--- config.mk ---
export PLATFORM = ihp-sg13g2
export DESIGN_NAME = twos_to_signmag_serial_flat
export DESIGN_NICKNAME = d
export VERILOG_FILES = /design/src/rtl/twos_to_signmag_serial_if.sv /design/src/rtl/twos_to_signmag_serial.sv /design/src/flat_wrapper.sv
export SDC_FILE = /design/constraint.sdc
export NUM_CORES = 1
export LEC_CHECK = 0
export BUFFER_PORTS_ARGS = -buffer_cell sg13g2_buf_2
export CORE_MARGIN = 18
export CORE_UTILIZATION = 29
export CTS_CLUSTER_DIAMETER = 40
export DETAILED_ROUTE_END_ITERATION = 8
export PLACE_DENSITY_LB_ADDON = 0.08
export SETUP_SLACK_MARGIN = 0.5
export SYNTH_ARGS = -nofsm -noshare
export SYNTH_HDL_FRONTEND = slang
export SYNTH_SLANG_ARGS = --single-unit
--- constraint.sdc ---
create_clock -name clk -period 1.6 [get_ports clk]
set_input_delay 0.16 -clock clk [delete_from_list [all_inputs] [get_ports clk]]
set_output_delay 0.16 -clock clk [all_outputs]
set_load 0.005 [all_outputs]
--- src/rtl/twos_to_signmag_serial_if.sv ---
// ---------------------------------------------------------------------------
// twos_to_signmag_serial_if
//   Handshake bundle for the bit-serial two's-complement to sign-magnitude
//   decoder.
//
//   Input side : in_valid, in_ready, in_data[WIDTH-1:0]
//   Output side: out_valid, out_ready, out_sign, out_mag[WIDTH-2:0], out_ovf
//
//   master : the surrounding logic (drives words in, consumes results)
//   slave  : the decoder itself
// ---------------------------------------------------------------------------
interface twos_to_signmag_serial_if #(
   parameter int WIDTH = 8
);
   logic             in_valid;
   logic             in_ready;
   logic [WIDTH-1:0] in_data;
   logic             out_valid;
   logic             out_ready;
   logic             out_sign;
   logic [WIDTH-2:0] out_mag;
   logic             out_ovf;

   modport master (
      output in_valid, in_data, out_ready,
      input  in_ready, out_valid, out_sign, out_mag, out_ovf
   );

   modport slave (
      input  in_valid, in_data, out_ready,
      output in_ready, out_valid, out_sign, out_mag, out_ovf
   );
endinterface

--- src/rtl/twos_to_signmag_serial.sv ---
// ---------------------------------------------------------------------------
// twos_to_signmag_serial
//   Bit-serial decoder from a WIDTH-bit two's-complement word to
//   sign-magnitude, one bit per clock, LSB first. Holds one word in flight.
//
//   Ports:
//     clk    rising-edge clock
//     rst_n  asynchronous active-low reset
//     bus    twos_to_signmag_serial_if.slave
//              in_valid/in_ready/in_data         word input handshake
//              out_valid/out_ready               result handshake
//              out_sign/out_mag/out_ovf          registered result
//
//   Optional feature macro: TWOS_DEC_SAT_EN
//     defined   : the -2^(WIDTH-1) input reports an all-ones magnitude
//     undefined : that input reports a zero (wrapped) magnitude
//     out_ovf and out_sign are 1 for that input either way.
//
//   Timing: accept on edge E0, WIDTH shift edges E1..EWIDTH, results are
//   registered on edge EWIDTH+1 when out_valid rises.
// ---------------------------------------------------------------------------
module twos_to_signmag_serial #(
   parameter int WIDTH = 8
) (
   input  logic                          clk,
   input  logic                          rst_n,
   twos_to_signmag_serial_if.slave       bus
);

   localparam int                 CNT_W = $clog2(WIDTH + 1);
   // Counter value on the edge that transfers the finished result out.
   localparam logic [CNT_W-1:0]   LAST  = CNT_W'(WIDTH);

`ifdef TWOS_DEC_SAT_EN
   localparam logic [WIDTH-2:0]   OVF_MAG = '1;
`else
   localparam logic [WIDTH-2:0]   OVF_MAG = '0;
`endif

   typedef enum logic [1:0] {IDLE, SHIFT, DONE} state_t;

   state_t                  state;
   logic [CNT_W-1:0]        cnt;
   logic                    in_ready_r;
   logic                    out_valid_r;
   logic                    out_sign_r;
   logic [WIDTH-2:0]        out_mag_r;
   logic                    out_ovf_r;

   logic signed [WIDTH-1:0] word_p0;     // word being consumed, LSB at bit 0
   logic [WIDTH-1:0]        result_p1;   // magnitude assembled MSB end first
   logic                    sign_p0;
   logic                    seen_one_p0;
   logic                    obit;
   logic                    accept;
   logic                    shifting;

   // Only -2^(WIDTH-1) sets the top result bit, and then the lower bits are
   // already zero, so the wrapped case falls out of the same expression.
   function automatic logic [WIDTH-2:0] present_mag(input logic [WIDTH-1:0] res);
      return res[WIDTH-1] ? OVF_MAG : res[WIDTH-2:0];
   endfunction

   assign accept   = in_ready_r && bus.in_valid;
   assign shifting = (state == SHIFT) && (cnt != LAST);

   // Copy bits through up to and including the first 1, invert afterwards.
   always_comb begin
      obit = word_p0[0];
      if (sign_p0 && seen_one_p0) begin
         obit = ~word_p0[0];
      end
   end

   // ---- stage p0 -> p1: serial negate datapath (no reset; reloaded on accept)
   always_ff @(posedge clk) begin
      if (accept) begin
         word_p0     <= bus.in_data;
         sign_p0     <= bus.in_data[WIDTH-1];
         seen_one_p0 <= 1'b0;
      end else if (shifting) begin
         word_p0     <= word_p0 >>> 1;
         seen_one_p0 <= seen_one_p0 | word_p0[0];
         result_p1   <= {obit, result_p1[WIDTH-1:1]};
      end
   end

   // ---- control FSM and registered outputs
   always_ff @(posedge clk or negedge rst_n) begin
      if (!rst_n) begin
         state       <= IDLE;
         cnt         <= '0;
         in_ready_r  <= 1'b1;
         out_valid_r <= 1'b0;
         out_sign_r  <= 1'b0;
         out_mag_r   <= '0;
         out_ovf_r   <= 1'b0;
      end else begin
         case (state)
            IDLE: begin
               if (accept) begin
                  state      <= SHIFT;
                  cnt        <= '0;
                  in_ready_r <= 1'b0;
               end
            end
            SHIFT: begin
               if (cnt == LAST) begin
                  state       <= DONE;
                  out_valid_r <= 1'b1;
                  out_sign_r  <= sign_p0;
                  out_mag_r   <= present_mag(result_p1);
                  out_ovf_r   <= result_p1[WIDTH-1];
               end else begin
                  cnt <= cnt + 1'b1;
               end
            end
            DONE: begin
               if (bus.out_ready) begin
                  state       <= IDLE;
                  out_valid_r <= 1'b0;
                  in_ready_r  <= 1'b1;
               end
            end
            default: begin
               state       <= IDLE;
               in_ready_r  <= 1'b1;
               out_valid_r <= 1'b0;
            end
         endcase
      end
   end

   assign bus.in_ready  = in_ready_r;
   assign bus.out_valid = out_valid_r;
   assign bus.out_sign  = out_sign_r;
   assign bus.out_mag   = out_mag_r;
   assign bus.out_ovf   = out_ovf_r;

endmodule

--- src/flat_wrapper.sv ---
// flat-port wrapper written by rule: the top's interface ports become plain ports
module twos_to_signmag_serial_flat 
#(
   parameter int WIDTH = 8
)
  (clk, rst_n, bus_in_valid, bus_in_data, bus_out_ready, bus_in_ready, bus_out_valid, bus_out_sign, bus_out_mag, bus_out_ovf);
  twos_to_signmag_serial_if #(.WIDTH(WIDTH)) bus_i ();
  input  logic clk;
  input  logic rst_n;
  input wire logic [$bits(bus_i.in_valid)-1:0] bus_in_valid;
  input wire logic [$bits(bus_i.in_data)-1:0] bus_in_data;
  input wire logic [$bits(bus_i.out_ready)-1:0] bus_out_ready;
  output wire logic [$bits(bus_i.in_ready)-1:0] bus_in_ready;
  output wire logic [$bits(bus_i.out_valid)-1:0] bus_out_valid;
  output wire logic [$bits(bus_i.out_sign)-1:0] bus_out_sign;
  output wire logic [$bits(bus_i.out_mag)-1:0] bus_out_mag;
  output wire logic [$bits(bus_i.out_ovf)-1:0] bus_out_ovf;
  assign bus_i.in_valid = bus_in_valid;
  assign bus_i.in_data = bus_in_data;
  assign bus_i.out_ready = bus_out_ready;
  assign bus_in_ready = bus_i.in_ready;
  assign bus_out_valid = bus_i.out_valid;
  assign bus_out_sign = bus_i.out_sign;
  assign bus_out_mag = bus_i.out_mag;
  assign bus_out_ovf = bus_i.out_ovf;
  twos_to_signmag_serial #(.WIDTH(WIDTH)) u_core (.clk(clk), .rst_n(rst_n), .bus(bus_i));
endmodule
# == Word level (Yosys, flattened, before mapping) ==
# Cells that the tools add are included.
# op_classes
n_addsub,1
n_eq_ne,8
mux,17
bitwise_logic,5
n_reduce_logical,12
# ops
cell,count
7-bit 2-to-1 mux,2
3-bit AND reduction,4
4-bit 2-to-1 mux,2
8-bit 2-to-1 mux,1
4-bit one-hot mux with 2 select lines,1
2-bit 2-to-1 mux,3
"2-bit inequality test, second input constant",3
1-bit one-hot mux with 3 select lines,2
2-bit one-hot mux with 3 select lines,1
1-bit 2-to-1 mux,5
"4-bit by 1-bit adder with 4-bit output, second input constant",1
"4-bit == test, second input constant",1
"4-bit inequality test, second input constant",1
1-bit NOT,4
2-bit AND reduction,2
2-bit nonzero test,2
1-bit logical AND,3
"2-bit by 1-bit == test with 1-bit output, second input constant",1
"2-bit == test, second input constant",1
2-bit logical NOT,1
"2-bit by 1-bit inequality test with 1-bit output, second input constant",1
1-bit OR,1
# totals
ff_bits,35
out_inout_bits,11
wordCells,55

# == Logic depth before layout (Yosys ltp) ==
# Gate-level depths: netlist of the first run.
# logic_depth
ltp_word,4
mapped_depth,7
mapped_depth_nobuf,4

# == Least setup slack after synthesis of the first run ==
# OpenSTA, ideal clock, no wires.
# synth_timing
path_kind,flip-flop to flip-flop
start,register u_core.state[1]
end,register u_core.result_p1[7]
setup_time_ns,0.119
arrival_time_ns,0.725
required_time_ns,1.481
slack_ns,0.756
stages_incl_launch_ff,5
period_less_slack_ns,0.844
path_cell_list,dfrbpq_1 -> nand2b_2 -> a21oi_2 -> nand2_2 -> mux2_1
# synth_between
elab_chain_len,3
# synth_lines
element,line_no,text
"start, declared",twos_to_signmag_serial.sv:42,state_t state;
"start signal, assigned",twos_to_signmag_serial.sv:91,state <= IDLE;
"start signal, assigned",twos_to_signmag_serial.sv:102,state <= SHIFT;
"start signal, assigned",twos_to_signmag_serial.sv:109,state <= DONE;
2-bit by 1-bit == test with 1-bit output,twos_to_signmag_serial.sv:65,assign shifting = (state == SHIFT) && (cnt != LAST);
1-bit logical AND,twos_to_signmag_serial.sv:65,
2-bit AND reduction (no line),-,
"end signal, assigned",twos_to_signmag_serial.sv:84,"result_p1 <= {obit, result_p1[WIDTH-1:1]};"
"end, declared",twos_to_signmag_serial.sv:51,logic [WIDTH-1:0] result_p1;
# Every way passes these cells.
# A chain may end at the register's enable or synchronous reset.

# == Worst setup path in the final report of the first run ==
# layout_timing
start,register u_core.state[1]
end,register u_core.word_p0[3]
# layout_between
elab_chain_len,3
# layout_lines
element,line_no,text
2-bit by 1-bit == test with 1-bit output,twos_to_signmag_serial.sv:65,
1-bit logical AND,twos_to_signmag_serial.sv:65,
2-bit nonzero test (no line),-,
"end signal, assigned",twos_to_signmag_serial.sv:78,word_p0 <= bus.in_data;
"end signal, assigned",twos_to_signmag_serial.sv:82,word_p0 <= word_p0 >>> 1;
"end, declared",twos_to_signmag_serial.sv:50,logic signed [WIDTH-1:0] word_p0;
# Every way passes these cells.

==> flow_metrics.env, run 1 <==
export IMPL_outcome="complete, no violations"
export IMPL_hold_bufs_at_cts=0
export IMPL_drv_fanout=0
export IMPL_final_design_area_no_fill_um2=3350
export IMPL_period_needed_ns=0.996
export IMPL_dp_hpwl_um=3390
export IMPL_worst_setup_path_startpoint="u_core.state[1]"
export IMPL_tritoncts_num_buffers=9
export IMPL_portBuffers=22
export IMPL_pin_count=23
export IMPL_place_inst=188
export IMPL_layout_worst_path_cycle_share_pct=62.3
export IMPL_grt_first_pass_wirelength_um=7100
export IMPL_yosys_warnings=1
export IMPL_tapcell_inserted=0
export IMPL_cp_max_fo=8
export IMPL_route_final_wire_length_um=4530
export IMPL_cell_count_after_synthesis=145
export IMPL_ys_dominant_reg_cell="sg13g2_dfrbpq_1"
export IMPL_ys_seq_area_share_pct=59.6
export IMPL_initial_antenna_violation_count=0
export IMPL_clock_tree_htree_level_count=3
export IMPL_drt_vias_per_instance=5.40
export IMPL_place_congestion=0.461
export IMPL_ir_worst_vdd_mv=3.55
export IMPL_synthToLayoutAreaGrowth_pct=16.5
export IMPL_p_per_area_nw_per_um2=872
export IMPL_fmax_mhz=1000
export IMPL_clk_insertion_delay_late_ns=0.22
export IMPL_worst_setup_hold_path_clk_slew_ns=0.04
export IMPL_initial_utilization_pct=29.6
export IMPL_timing_worst_setup_path_type="reg -> reg"
export IMPL_crit_required_ns=1.70
export IMPL_core_area_um2=9720
export IMPL_clock_tree_from_tritoncts="done"
export IMPL_static_leakage_power_nw=407
export IMPL_placement_rows=26
export IMPL_fin_skew_ns=0.00215
export IMPL_post_route_cells_drive_above_1_share_pct=19.0
export IMPL_synth_cell_type_count=24
export IMPL_setup_viol_count_final=0
export IMPL_hp_class="in -> async"
export IMPL_fin_tns_setup_ns=0
export IMPL_cell_area_synth_um2=2880
export IMPL_cts_root_buf="sg13g2_buf_4"
export IMPL_max_cap_violations=0
export IMPL_setup_reg_to_reg_worst_slack_ns=0.60
export IMPL_clock_sinks=35
export IMPL_endpoint_kind="flop"
export IMPL_detailed_routing_iterations_pass_1=4
export IMPL_postPlaceCellArea_um2=3150
export IMPL_slew_limit_headroom_pct=90.5
export IMPL_antenna_diode_count=0
export IMPL_count_of_vias_placed_by_the_detailed_router=1106
export IMPL_final_cell_count_no_fill=205
export IMPL_worst_r2r_startpoint="u_core.state[1]"
export IMPL_globalRoute_totalOverflow=0
export IMPL_die_w_um=136
export IMPL_route_detailed_drc=0
export IMPL_globalRouteTotalUtil_pct=3.65
export IMPL_floorplan_die_height_um=136
export IMPL_unrepaired_setup_endpoints_after_global_routing="false"
export IMPL_layout_nets=214
export IMPL_timing_final_max_slew_violations=0
export IMPL_worst_pin_slew_ns=0.238
export IMPL_synth_seq_cells=35
export IMPL_finalPower_w=0.00292
export IMPL_die_footprint_um2=18400
export IMPL_max_clock_path_buffers=2
export IMPL_grt_start_max_net_pins=9
export IMPL_finalHoldViolCount=0
export IMPL_postSynthAreaPerCell_um2=19.8
export IMPL_drt_iter0_drc=45
export IMPL_final_antenna_net_count=0
export IMPL_post_drt_wl_per_cell_um=22.1
export IMPL_first_global_vias=1200
export IMPL_crit_path_start_kind="flop"
export IMPL_worstPathArrival_ns=1.09
## cells in the mapped netlist, drive strengths merged (2+ instances only)
| cell | instances | area [um^2] |
|---|---|---|
| a21o | 2 | 25.4 |
| a21oi | 11 | 105 |
| a22oi | 9 | 97.6 |
| buf | 7 | 127 |
| dfrbpq | 35 | 1710 |
| inv | 12 | 65.3 |
| mux2 | 14 | 254 |
| nand2 | 13 | 98.0 |
| nand2b | 16 | 151 |
| nor2 | 4 | 29.0 |
| nor2b | 3 | 30.8 |
| o21ai | 13 | 118 |
## report_power, final
part / internal, W / switching [W]
registers: 0.00167 / 0.000145
clock network: 0.000215 / 0.000207
logic: 0.000398 / 0.000288
## cell usage in the layout (no fill, tap or decap)
cell type / Yosys / routed
sg13g2_nor2_1: 4 / 4
sg13g2_mux2_1: 14 / 14
sg13g2_a22oi_1: 9 / 9
sg13g2_nand4_1: 1 / 1
sg13g2_dfrbpq_1: 35 / 34
sg13g2_buf_2: 2 / 23
sg13g2_xnor2_1: 1 / 1
sg13g2_nor3_1: 1 / 1
sg13g2_buf_1: 0 / 11
sg13g2_a21oi_2: 1 / 1
sg13g2_buf_4: 1 / 11
sg13g2_nand2_1: 12 / 12
sg13g2_inv_1: 12 / 17
sg13g2_nand2b_1: 15 / 15
sg13g2_tiehi: 1 / 18
sg13g2_nand2_2: 1 / 1
sg13g2_nand3_1: 1 / 1
sg13g2_a21o_1: 2 / 2
sg13g2_nand2b_2: 1 / 1
sg13g2_nor2b_2: 1 / 1
sg13g2_or2_1: 1 / 1
sg13g2_nor2b_1: 2 / 2
sg13g2_dfrbpq_2: 0 / 1
sg13g2_a21oi_1: 10 / 10
sg13g2_o21ai_1: 13 / 13
## stage by stage
step                      utilization [%]  setup slack, ns  hold WS [ns]
after CTS                            34.4            0.547        0.0958
after global placement               32.4            0.374         0.272
after detailed placement             32.4            0.359         0.276
after floorplan                         -            0.756         0.257
final                                34.5            0.604         0.105
after global routing                 34.5            0.515        0.0818
## critical path, cell delays in order (launching register included)
cell and delay, ns:
sg13g2_dfrbpq_2 0.22, sg13g2_nand2b_2 0.13, sg13g2_a21oi_2 0.10, sg13g2_buf_4 0.14
sg13g2_buf_2 0.12, sg13g2_a21oi_1 0.08, sg13g2_a22oi_1 0.08
## layout make-up
cell class | count | area (um^2)
Clock buffer | 9 | 131
Clock inverter | 5 | 27.2
Fill cell | 658 | 6370
Inverter | 12 | 65.3
Multi-Input combinational cell | 90 | 962
Sequential cell | 35 | 1720
Tie cell | 18 | 131
Timing Repair Buffer | 36 | 318
## registers in the layout, summed over array words and instances, names as in the netlist
name,count
u_core.result_p1,8
u_core.bus.out_mag,7
u_core.seen_one_p0,1
u_core.state,2
u_core.word_p0,8
u_core.bus.out_sign,1
u_core.bus.out_valid,1
u_core.bus.out_ovf,1
u_core.bus.in_ready,1
u_core.cnt,4
u_core.sign_p0,1
## metal layers
layer	routed length, um	part of all wire (%)	vias up	global-route usage, %
Metal1	-	-	612	-
Metal2	2480	55	484	9.10
Metal3	2020	45	10	5.86
Metal4	32	0.71	0	0
Metal5	0	0	-	0
## kinds of logic (layout without fill, tap and decap cells)
family          count (synthesis)  count (layout)  synth area share (%)
compound gates                 35              35                  12.0
flops                          35              35                  59.6
mux                            14              14                  8.83
simple gates                   40              40                  12.1
other cells                     1              18                 0.252
xor+xnor                        1               1                 0.505
buf+inv                        19              62                  6.69
## path summary, 6_finish.rpt
path / depth (start not counted) / to
worst max-delay path: 6 / u_core.word_p0[3]
min in group clk: 3 / u_core.word_p0[4]
worst max register to register: 6 / u_core.word_p0[3]
worst min register to register: 2 / u_core.seen_one_p0
max in group asynchronous: 2 / u_core.state[0]
worst min-delay path: 1 / u_core.bus.out_ovf
## repair_timing
| item | CTS | global route |
|---|---|---|
| resized for setup | 2 | 1 |
| pin swaps | 1 | 0 |
| setup buffers | 3 | 0 |
| gates cloned | 0 | 0 |
| setup endpoints to repair | 14 | 4 |
No activity file was read; power rests on OpenSTA's default activity.
==> inputs of run 2 (changes only) <==
- clock period: 1.6 -> 0.9 ns (I/O delays scaled with it)
==> flow_metrics.env, run 2 (same netlist as run 1, synthesis figures left out) <==
export IMPL_worst_pin_slew_ns=0.190
export IMPL_slew_limit_headroom_pct=92.4
export IMPL_unrepaired_setup_endpoints_after_global_routing="true"
export IMPL_post_drt_wl_per_cell_um=21.1
export IMPL_drt_iter0_drc=47
export IMPL_max_cap_violations=0
export IMPL_post_route_cells_drive_above_1_share_pct=32.9
export IMPL_placement_rows=26
export IMPL_finalHoldViolCount=0
export IMPL_postPlaceCellArea_um2=3360
export IMPL_failed_checks="setup timing"
export IMPL_place_inst=196
export IMPL_utilization_pct=40.1
export IMPL_initial_utilization_pct=29.6
export IMPL_final_antenna_net_count=0
export IMPL_max_clock_path_buffers=2
export IMPL_clock_sinks=35
export IMPL_clock_tree_from_tritoncts="done"
export IMPL_tapcell_inserted=0
export IMPL_timing_final_max_slew_violations=0
export IMPL_clock_tree_htree_level_count=3
export IMPL_crit_path_start_kind="flop"
export IMPL_hp_class="in -> reg"
export IMPL_count_of_vias_placed_by_the_detailed_router=1221
export IMPL_worst_setup_hold_path_clk_slew_ns=0.05
export IMPL_route_metal3_wl_um=2220
export IMPL_portBuffers=22
export IMPL_cts_root_buf="sg13g2_buf_4"
export IMPL_mostFrequentLayoutCell="sg13g2_buf_1"
export IMPL_period_needed_ns=0.917
export IMPL_pin_count=23
export IMPL_route_final_wire_length_um=5070
export IMPL_globalRoute_totalOverflow=0
export IMPL_power_sequential_fraction_pct=55.9
export IMPL_finalWorstSetupSlack_ns=-0.0170
export IMPL_fmax_mhz=1090
export IMPL_final_design_area_no_fill_um2=3890
export IMPL_dp_hpwl_um=3520
export IMPL_timing_worst_setup_path_type="reg -> reg"
export IMPL_clk_insertion_delay_late_ns=0.23
export IMPL_core_area_um2=9720
export IMPL_place_congestion=0.454
export IMPL_endpoint_kind="flop"
export IMPL_drt_vias_per_instance=5.09
export IMPL_fin_skew_ns=0.00545
export IMPL_layout_nets=247
export IMPL_tritoncts_num_buffers=9
export IMPL_antenna_diode_count=0
export IMPL_synthToLayoutAreaGrowth_pct=35.4
export IMPL_initial_antenna_violation_count=0
export IMPL_p_per_area_nw_per_um2=1500
export IMPL_route_layer_metal2_wl_um=2800
export IMPL_static_leakage_power_nw=385
export IMPL_mostFrequentLayoutCells="sg13g2_buf_1 (31), sg13g2_buf_2 (27), sg13g2_dfrbpq_1 (26), sg13g2_tiehi (18), sg13g2_inv_1 (16)"
export IMPL_layout_worst_path_cycle_share_pct=102
export IMPL_setup_reg_to_reg_worst_slack_ns=-0.02
export IMPL_pwr_share_comb_pct=30.3
export IMPL_drv_fanout=0
export IMPL_grt_start_max_net_pins=9
export IMPL_grt_first_pass_wirelength_um=8090
export IMPL_detailed_routing_iterations_pass_1=4
export IMPL_crit_required_ns=1.01
export IMPL_hold_bufs_at_cts=0
export IMPL_setup_viol_count_final=5
export IMPL_die_footprint_um2=18400
export IMPL_ir_worst_vdd_mv=11.5
export IMPL_p_switching_w=0.00133
export IMPL_share_clk_of_total_power_pct=13.8
export IMPL_worstPathArrival_ns=1.03
export IMPL_metal4_wirelength_um=47
export IMPL_power_switching_share_pct=22.9
export IMPL_die_w_um=136
export IMPL_globalRouteTotalUtil_pct=4.20
export IMPL_fill_cells=626
export IMPL_final_cell_count_no_fill=240
export IMPL_floorplan_die_height_um=136
export IMPL_p_int_w=0.00450
export IMPL_finalPower_w=0.00583
export IMPL_outcome="finished with violations"
export IMPL_route_detailed_drc=0
export IMPL_first_global_vias=1297
export IMPL_cp_max_fo=6
==> run 2: cell count changes in the layout (fill, tap and decap cells not counted), moves of 8 or more <==
cell             previous run  this run
sg13g2_buf_1               11        31
sg13g2_a21oi_1             10         2
sg13g2_dfrbpq_2             1         9
sg13g2_a21oi_2              1         9
sg13g2_buf_8                0         9
sg13g2_dfrbpq_1            34        26
==> run 2: area by class of cell <==
cell class                      count  area, um^2  area share [%]
Sequential cell                    35        1730            44.5
Tie cell                           18         131            3.36
Timing Repair Buffer               69         757            19.4
Inverter                           12        67.1            1.72
Clock buffer                       11         145            3.73
Multi-Input combinational cell     90        1040            26.6
Clock inverter                      5        27.2           0.699
==> run 2: power by group through the flow <==
stage / sequential [W] / clock, W / combinational (W)
6_report: 0.00326 / 0.000805 / 0.00177
5_1_grt: 0.00332 / 0.000917 / 0.00195
4_1_cts: 0.00327 / 0.000835 / 0.00174
3_5_place_dp: 0.00328 / 0 / 0.00141
3_3_place_gp: 0.00327 / 0 / 0.00141
2_1_floorplan: 0.00322 / 0 / 0.00112
==> run 2: through the flow <==
stage | setup slack (ns) | hold WS (ns) | setup TNS [ns]
floorplan | 0.0786 | 0.187 | 0
finish | -0.0170 | 0.0308 | -0.0479
global route | -0.0911 | 0.00428 | -1.13
CTS | 0.000601 | 0.0196 | 0
detailed placement | -0.00777 | 0.270 | -0.00777
global placement | 0.00181 | 0.264 | 0
==> run 2: what timing repair did <==
item / CTS / global route
resized for setup: 18 / 6
pin swaps: 11 / 12
setup buffers: 20 / 8
setup endpoints to repair: 46 / 46
==> run 2: routing by layer <==
layer   track usage, %  vias to the layer above  share of wire (%)
Metal1               -                      687                  -
Metal2            11.0                      524                 55
Metal3            6.37                       10                 44
Metal4               0                        0               0.93
Metal5               0                        -                  0
==> run 2: path summary, 6_finish.rpt <==
| kind | startpoint | to | depth (start not counted) |
|---|---|---|---|
| worst max-delay path | u_core.cnt[3] | u_core.bus.out_sign | 5 |
| worst min-delay path | bus_in_data[5] | u_core.word_p0[5] | 3 |
| worst max register to register | u_core.cnt[3] | u_core.bus.out_sign | 5 |
| worst min register to register | u_core.seen_one_p0 | u_core.seen_one_p0 | 2 |
| max in group asynchronous | rst_n | u_core.bus.out_mag[1] | 2 |
| min in group asynchronous | rst_n | u_core.bus.in_ready | 1 |
==> run 2: critical path: stages, from the launching register on <==
cell and delay [ns]:
sg13g2_dfrbpq_2 0.19, sg13g2_nor2b_2 0.12, sg13g2_nand4_1 0.16, sg13g2_buf_4 0.14, sg13g2_buf_1 0.08, sg13g2_mux2_1 0.12
==> inputs of run 3 (changes only) <==
- CORE_ASPECT_RATIO: not set -> 0.9
==> flow_metrics.env, run 3 (same netlist as run 1, synthesis figures left out) <==
export IMPL_outcome="complete, no violations"
export IMPL_clock_tree_htree_level_count=3
export IMPL_place_congestion=0.455
export IMPL_mostFrequentLayoutCells="sg13g2_buf_2 (32), sg13g2_dfrbpq_1 (28), sg13g2_buf_1 (27), sg13g2_tiehi (18), sg13g2_inv_1 (16)"
export IMPL_finalPower_w=0.00589
export IMPL_period_needed_ns=0.874
export IMPL_crit_path_cell_trace="nor2b_2 -> nand4_1 -> buf_4 -> buf_2 -> o21ai_1"
export IMPL_crit_required_ns=0.99
export IMPL_tapcell_inserted=0
export IMPL_synthToLayoutAreaGrowth_pct=33.8
export IMPL_die_footprint_um2=18400
export IMPL_post_route_cells_drive_above_1_share_pct=32.4
export IMPL_hp_class="in -> reg"
export IMPL_static_leakage_power_nw=376
export IMPL_critPathBufInv=2
export IMPL_grt_start_max_net_pins=9
export IMPL_ir_worst_vdd_mv=9.70
export IMPL_fmax_mhz=1140
export IMPL_die_w_um=141
export IMPL_post_drt_wl_per_cell_um=20.1
export IMPL_dp_hpwl_um=3560
export IMPL_floorplan_die_height_um=130
export IMPL_drt_vias_per_instance=4.93
export IMPL_setup_viol_count_final=0
export IMPL_globalRoute_totalOverflow=0
export IMPL_max_cap_violations=0
export IMPL_finalHoldViolCount=0
export IMPL_max_stage_delay_ns=0.19
export IMPL_detailed_routing_iterations_pass_1=4
export IMPL_route_metal3_wl_um=2210
export IMPL_first_global_vias=1278
export IMPL_antenna_diode_count=0
export IMPL_worst_setup_hold_path_clk_slew_ns=0.05
export IMPL_postPlaceCellArea_um2=3400
export IMPL_globalRouteTotalUtil_pct=3.98
export IMPL_fill_cells=597
export IMPL_timing_final_max_slew_violations=0
export IMPL_pin_count=23
export IMPL_p_per_area_nw_per_um2=1530
export IMPL_clock_sinks=35
export IMPL_layout_worst_path_cycle_share_pct=97.1
export IMPL_max_clock_path_buffers=2
export IMPL_fin_skew_ns=0.00729
export IMPL_metal4_wirelength_um=74
export IMPL_count_of_vias_placed_by_the_detailed_router=1173
export IMPL_initial_antenna_violation_count=0
export IMPL_utilization_pct=40.5
export IMPL_layout_nets=245
export IMPL_route_final_wire_length_um=4790
export IMPL_drv_fanout=0
export IMPL_final_antenna_net_count=0
export IMPL_grt_first_pass_wirelength_um=7910
export IMPL_final_design_area_no_fill_um2=3850
export IMPL_route_detailed_drc=0
export IMPL_tritoncts_num_buffers=9
export IMPL_cts_root_buf="sg13g2_buf_4"
export IMPL_drt_iter0_drc=74
export IMPL_cp_max_fo=5
export IMPL_critical_path_top_delay_family="simple AND/OR/NAND/NOR gates"
export IMPL_portBuffers=22
export IMPL_initial_utilization_pct=30.3
export IMPL_timing_worst_setup_path_type="reg -> reg"
export IMPL_placement_rows=24
export IMPL_crit_path_start_kind="flop"
export IMPL_mostFrequentLayoutCell="sg13g2_buf_2"
export IMPL_endpoint_kind="flop"
export IMPL_worstPathArrival_ns=0.96
export IMPL_core_area_um2=9490
export IMPL_worst_pin_slew_ns=0.197
export IMPL_unrepaired_setup_endpoints_after_global_routing="true"
export IMPL_critical_path_slowest_cell="sg13g2_dfrbpq_1"
export IMPL_route_layer_metal2_wl_um=2500
export IMPL_clock_tree_from_tritoncts="done"
export IMPL_hold_bufs_at_cts=0
export IMPL_clk_insertion_delay_late_ns=0.22
export IMPL_slew_limit_headroom_pct=92.1
==> run 3: cell types whose count changed in the layout (fill, tap and decap cells not counted), sizes merged <==
| cell | previous run | this run |
|---|---|---|
| buf | 80 | 78 |
==> run 3: timing repair <==
item | CTS | global route
cloned | 0 | 0
setup buffers | 14 | 4
endpoints found under the setup margin | 46 | 46
pin swaps | 10 | 6
gates resized for setup | 16 | 10
==> run 3: power breakdown <==
group,switching (W),internal [W]
registers,0.000246,0.00298
clock network,0.000383,0.000408
logic,0.000694,0.00117
total,0.00132,0.00456
==> run 3: routing by layer <==
| layer | GRT usage [%] | vias up | share of wire (%) |
|---|---|---|---|
| Metal1 | - | 681 | - |
| Metal2 | 9.29 | 477 | 52 |
| Metal3 | 6.85 | 15 | 46 |
| Metal4 | 0 | 0 | 1.5 |
| Metal5 | 0 | - | 0 |
==> run 3: cell type report <==
cell class                 count  area [um^2]  share of cell area [%]
clock buffer                  11          145                    3.77
tie                           18          131                    3.40
timing repair buffer          67          720                    18.7
multi-input combinational     90         1030                    26.7
inverter                      12         67.1                    1.75
clock inverter                 5         27.2                   0.708
sequential                    35         1730                    44.9
==> run 3: final timing paths <==
path / from / end / slack, ns / cells after the start
max: u_core.cnt[3] / u_core.bus.out_mag[0] / 0.03 / 5
min: bus_in_data[5] / u_core.word_p0[5] / 0.03 / 3
max reg2reg: u_core.cnt[3] / u_core.bus.out_mag[0] / 0.03 / 5
min reg2reg: u_core.seen_one_p0 / u_core.seen_one_p0 / 0.28 / 2
max in group asynchronous: rst_n / u_core.bus.out_sign / 0.56 / 2
min in group asynchronous: rst_n / u_core.cnt[1] / 0.07 / 1
==> run 3: worst min-delay path, stage by stage <==
cell	delay [ns]
sg13g2_buf_2	0.06
sg13g2_inv_1	0.03
sg13g2_a22oi_1	0.05
==> run 3: through the flow <==
| step | setup WS, ns | setup TNS (ns) | cells | hold WS (ns) |
|---|---|---|---|---|
| after global placement | 0.0192 | 0 | 204 | 0.263 |
| final | 0.0260 | 0 | 238 | 0.0347 |
| after floorplan | 0.0786 | 0 | 162 | 0.187 |
| after CTS | 0.0187 | 0 | 234 | 0.0250 |
| after global routing | -0.0391 | -0.252 | 238 | 0.0154 |
| after detailed placement | 0.0179 | 0 | 204 | 0.267 |
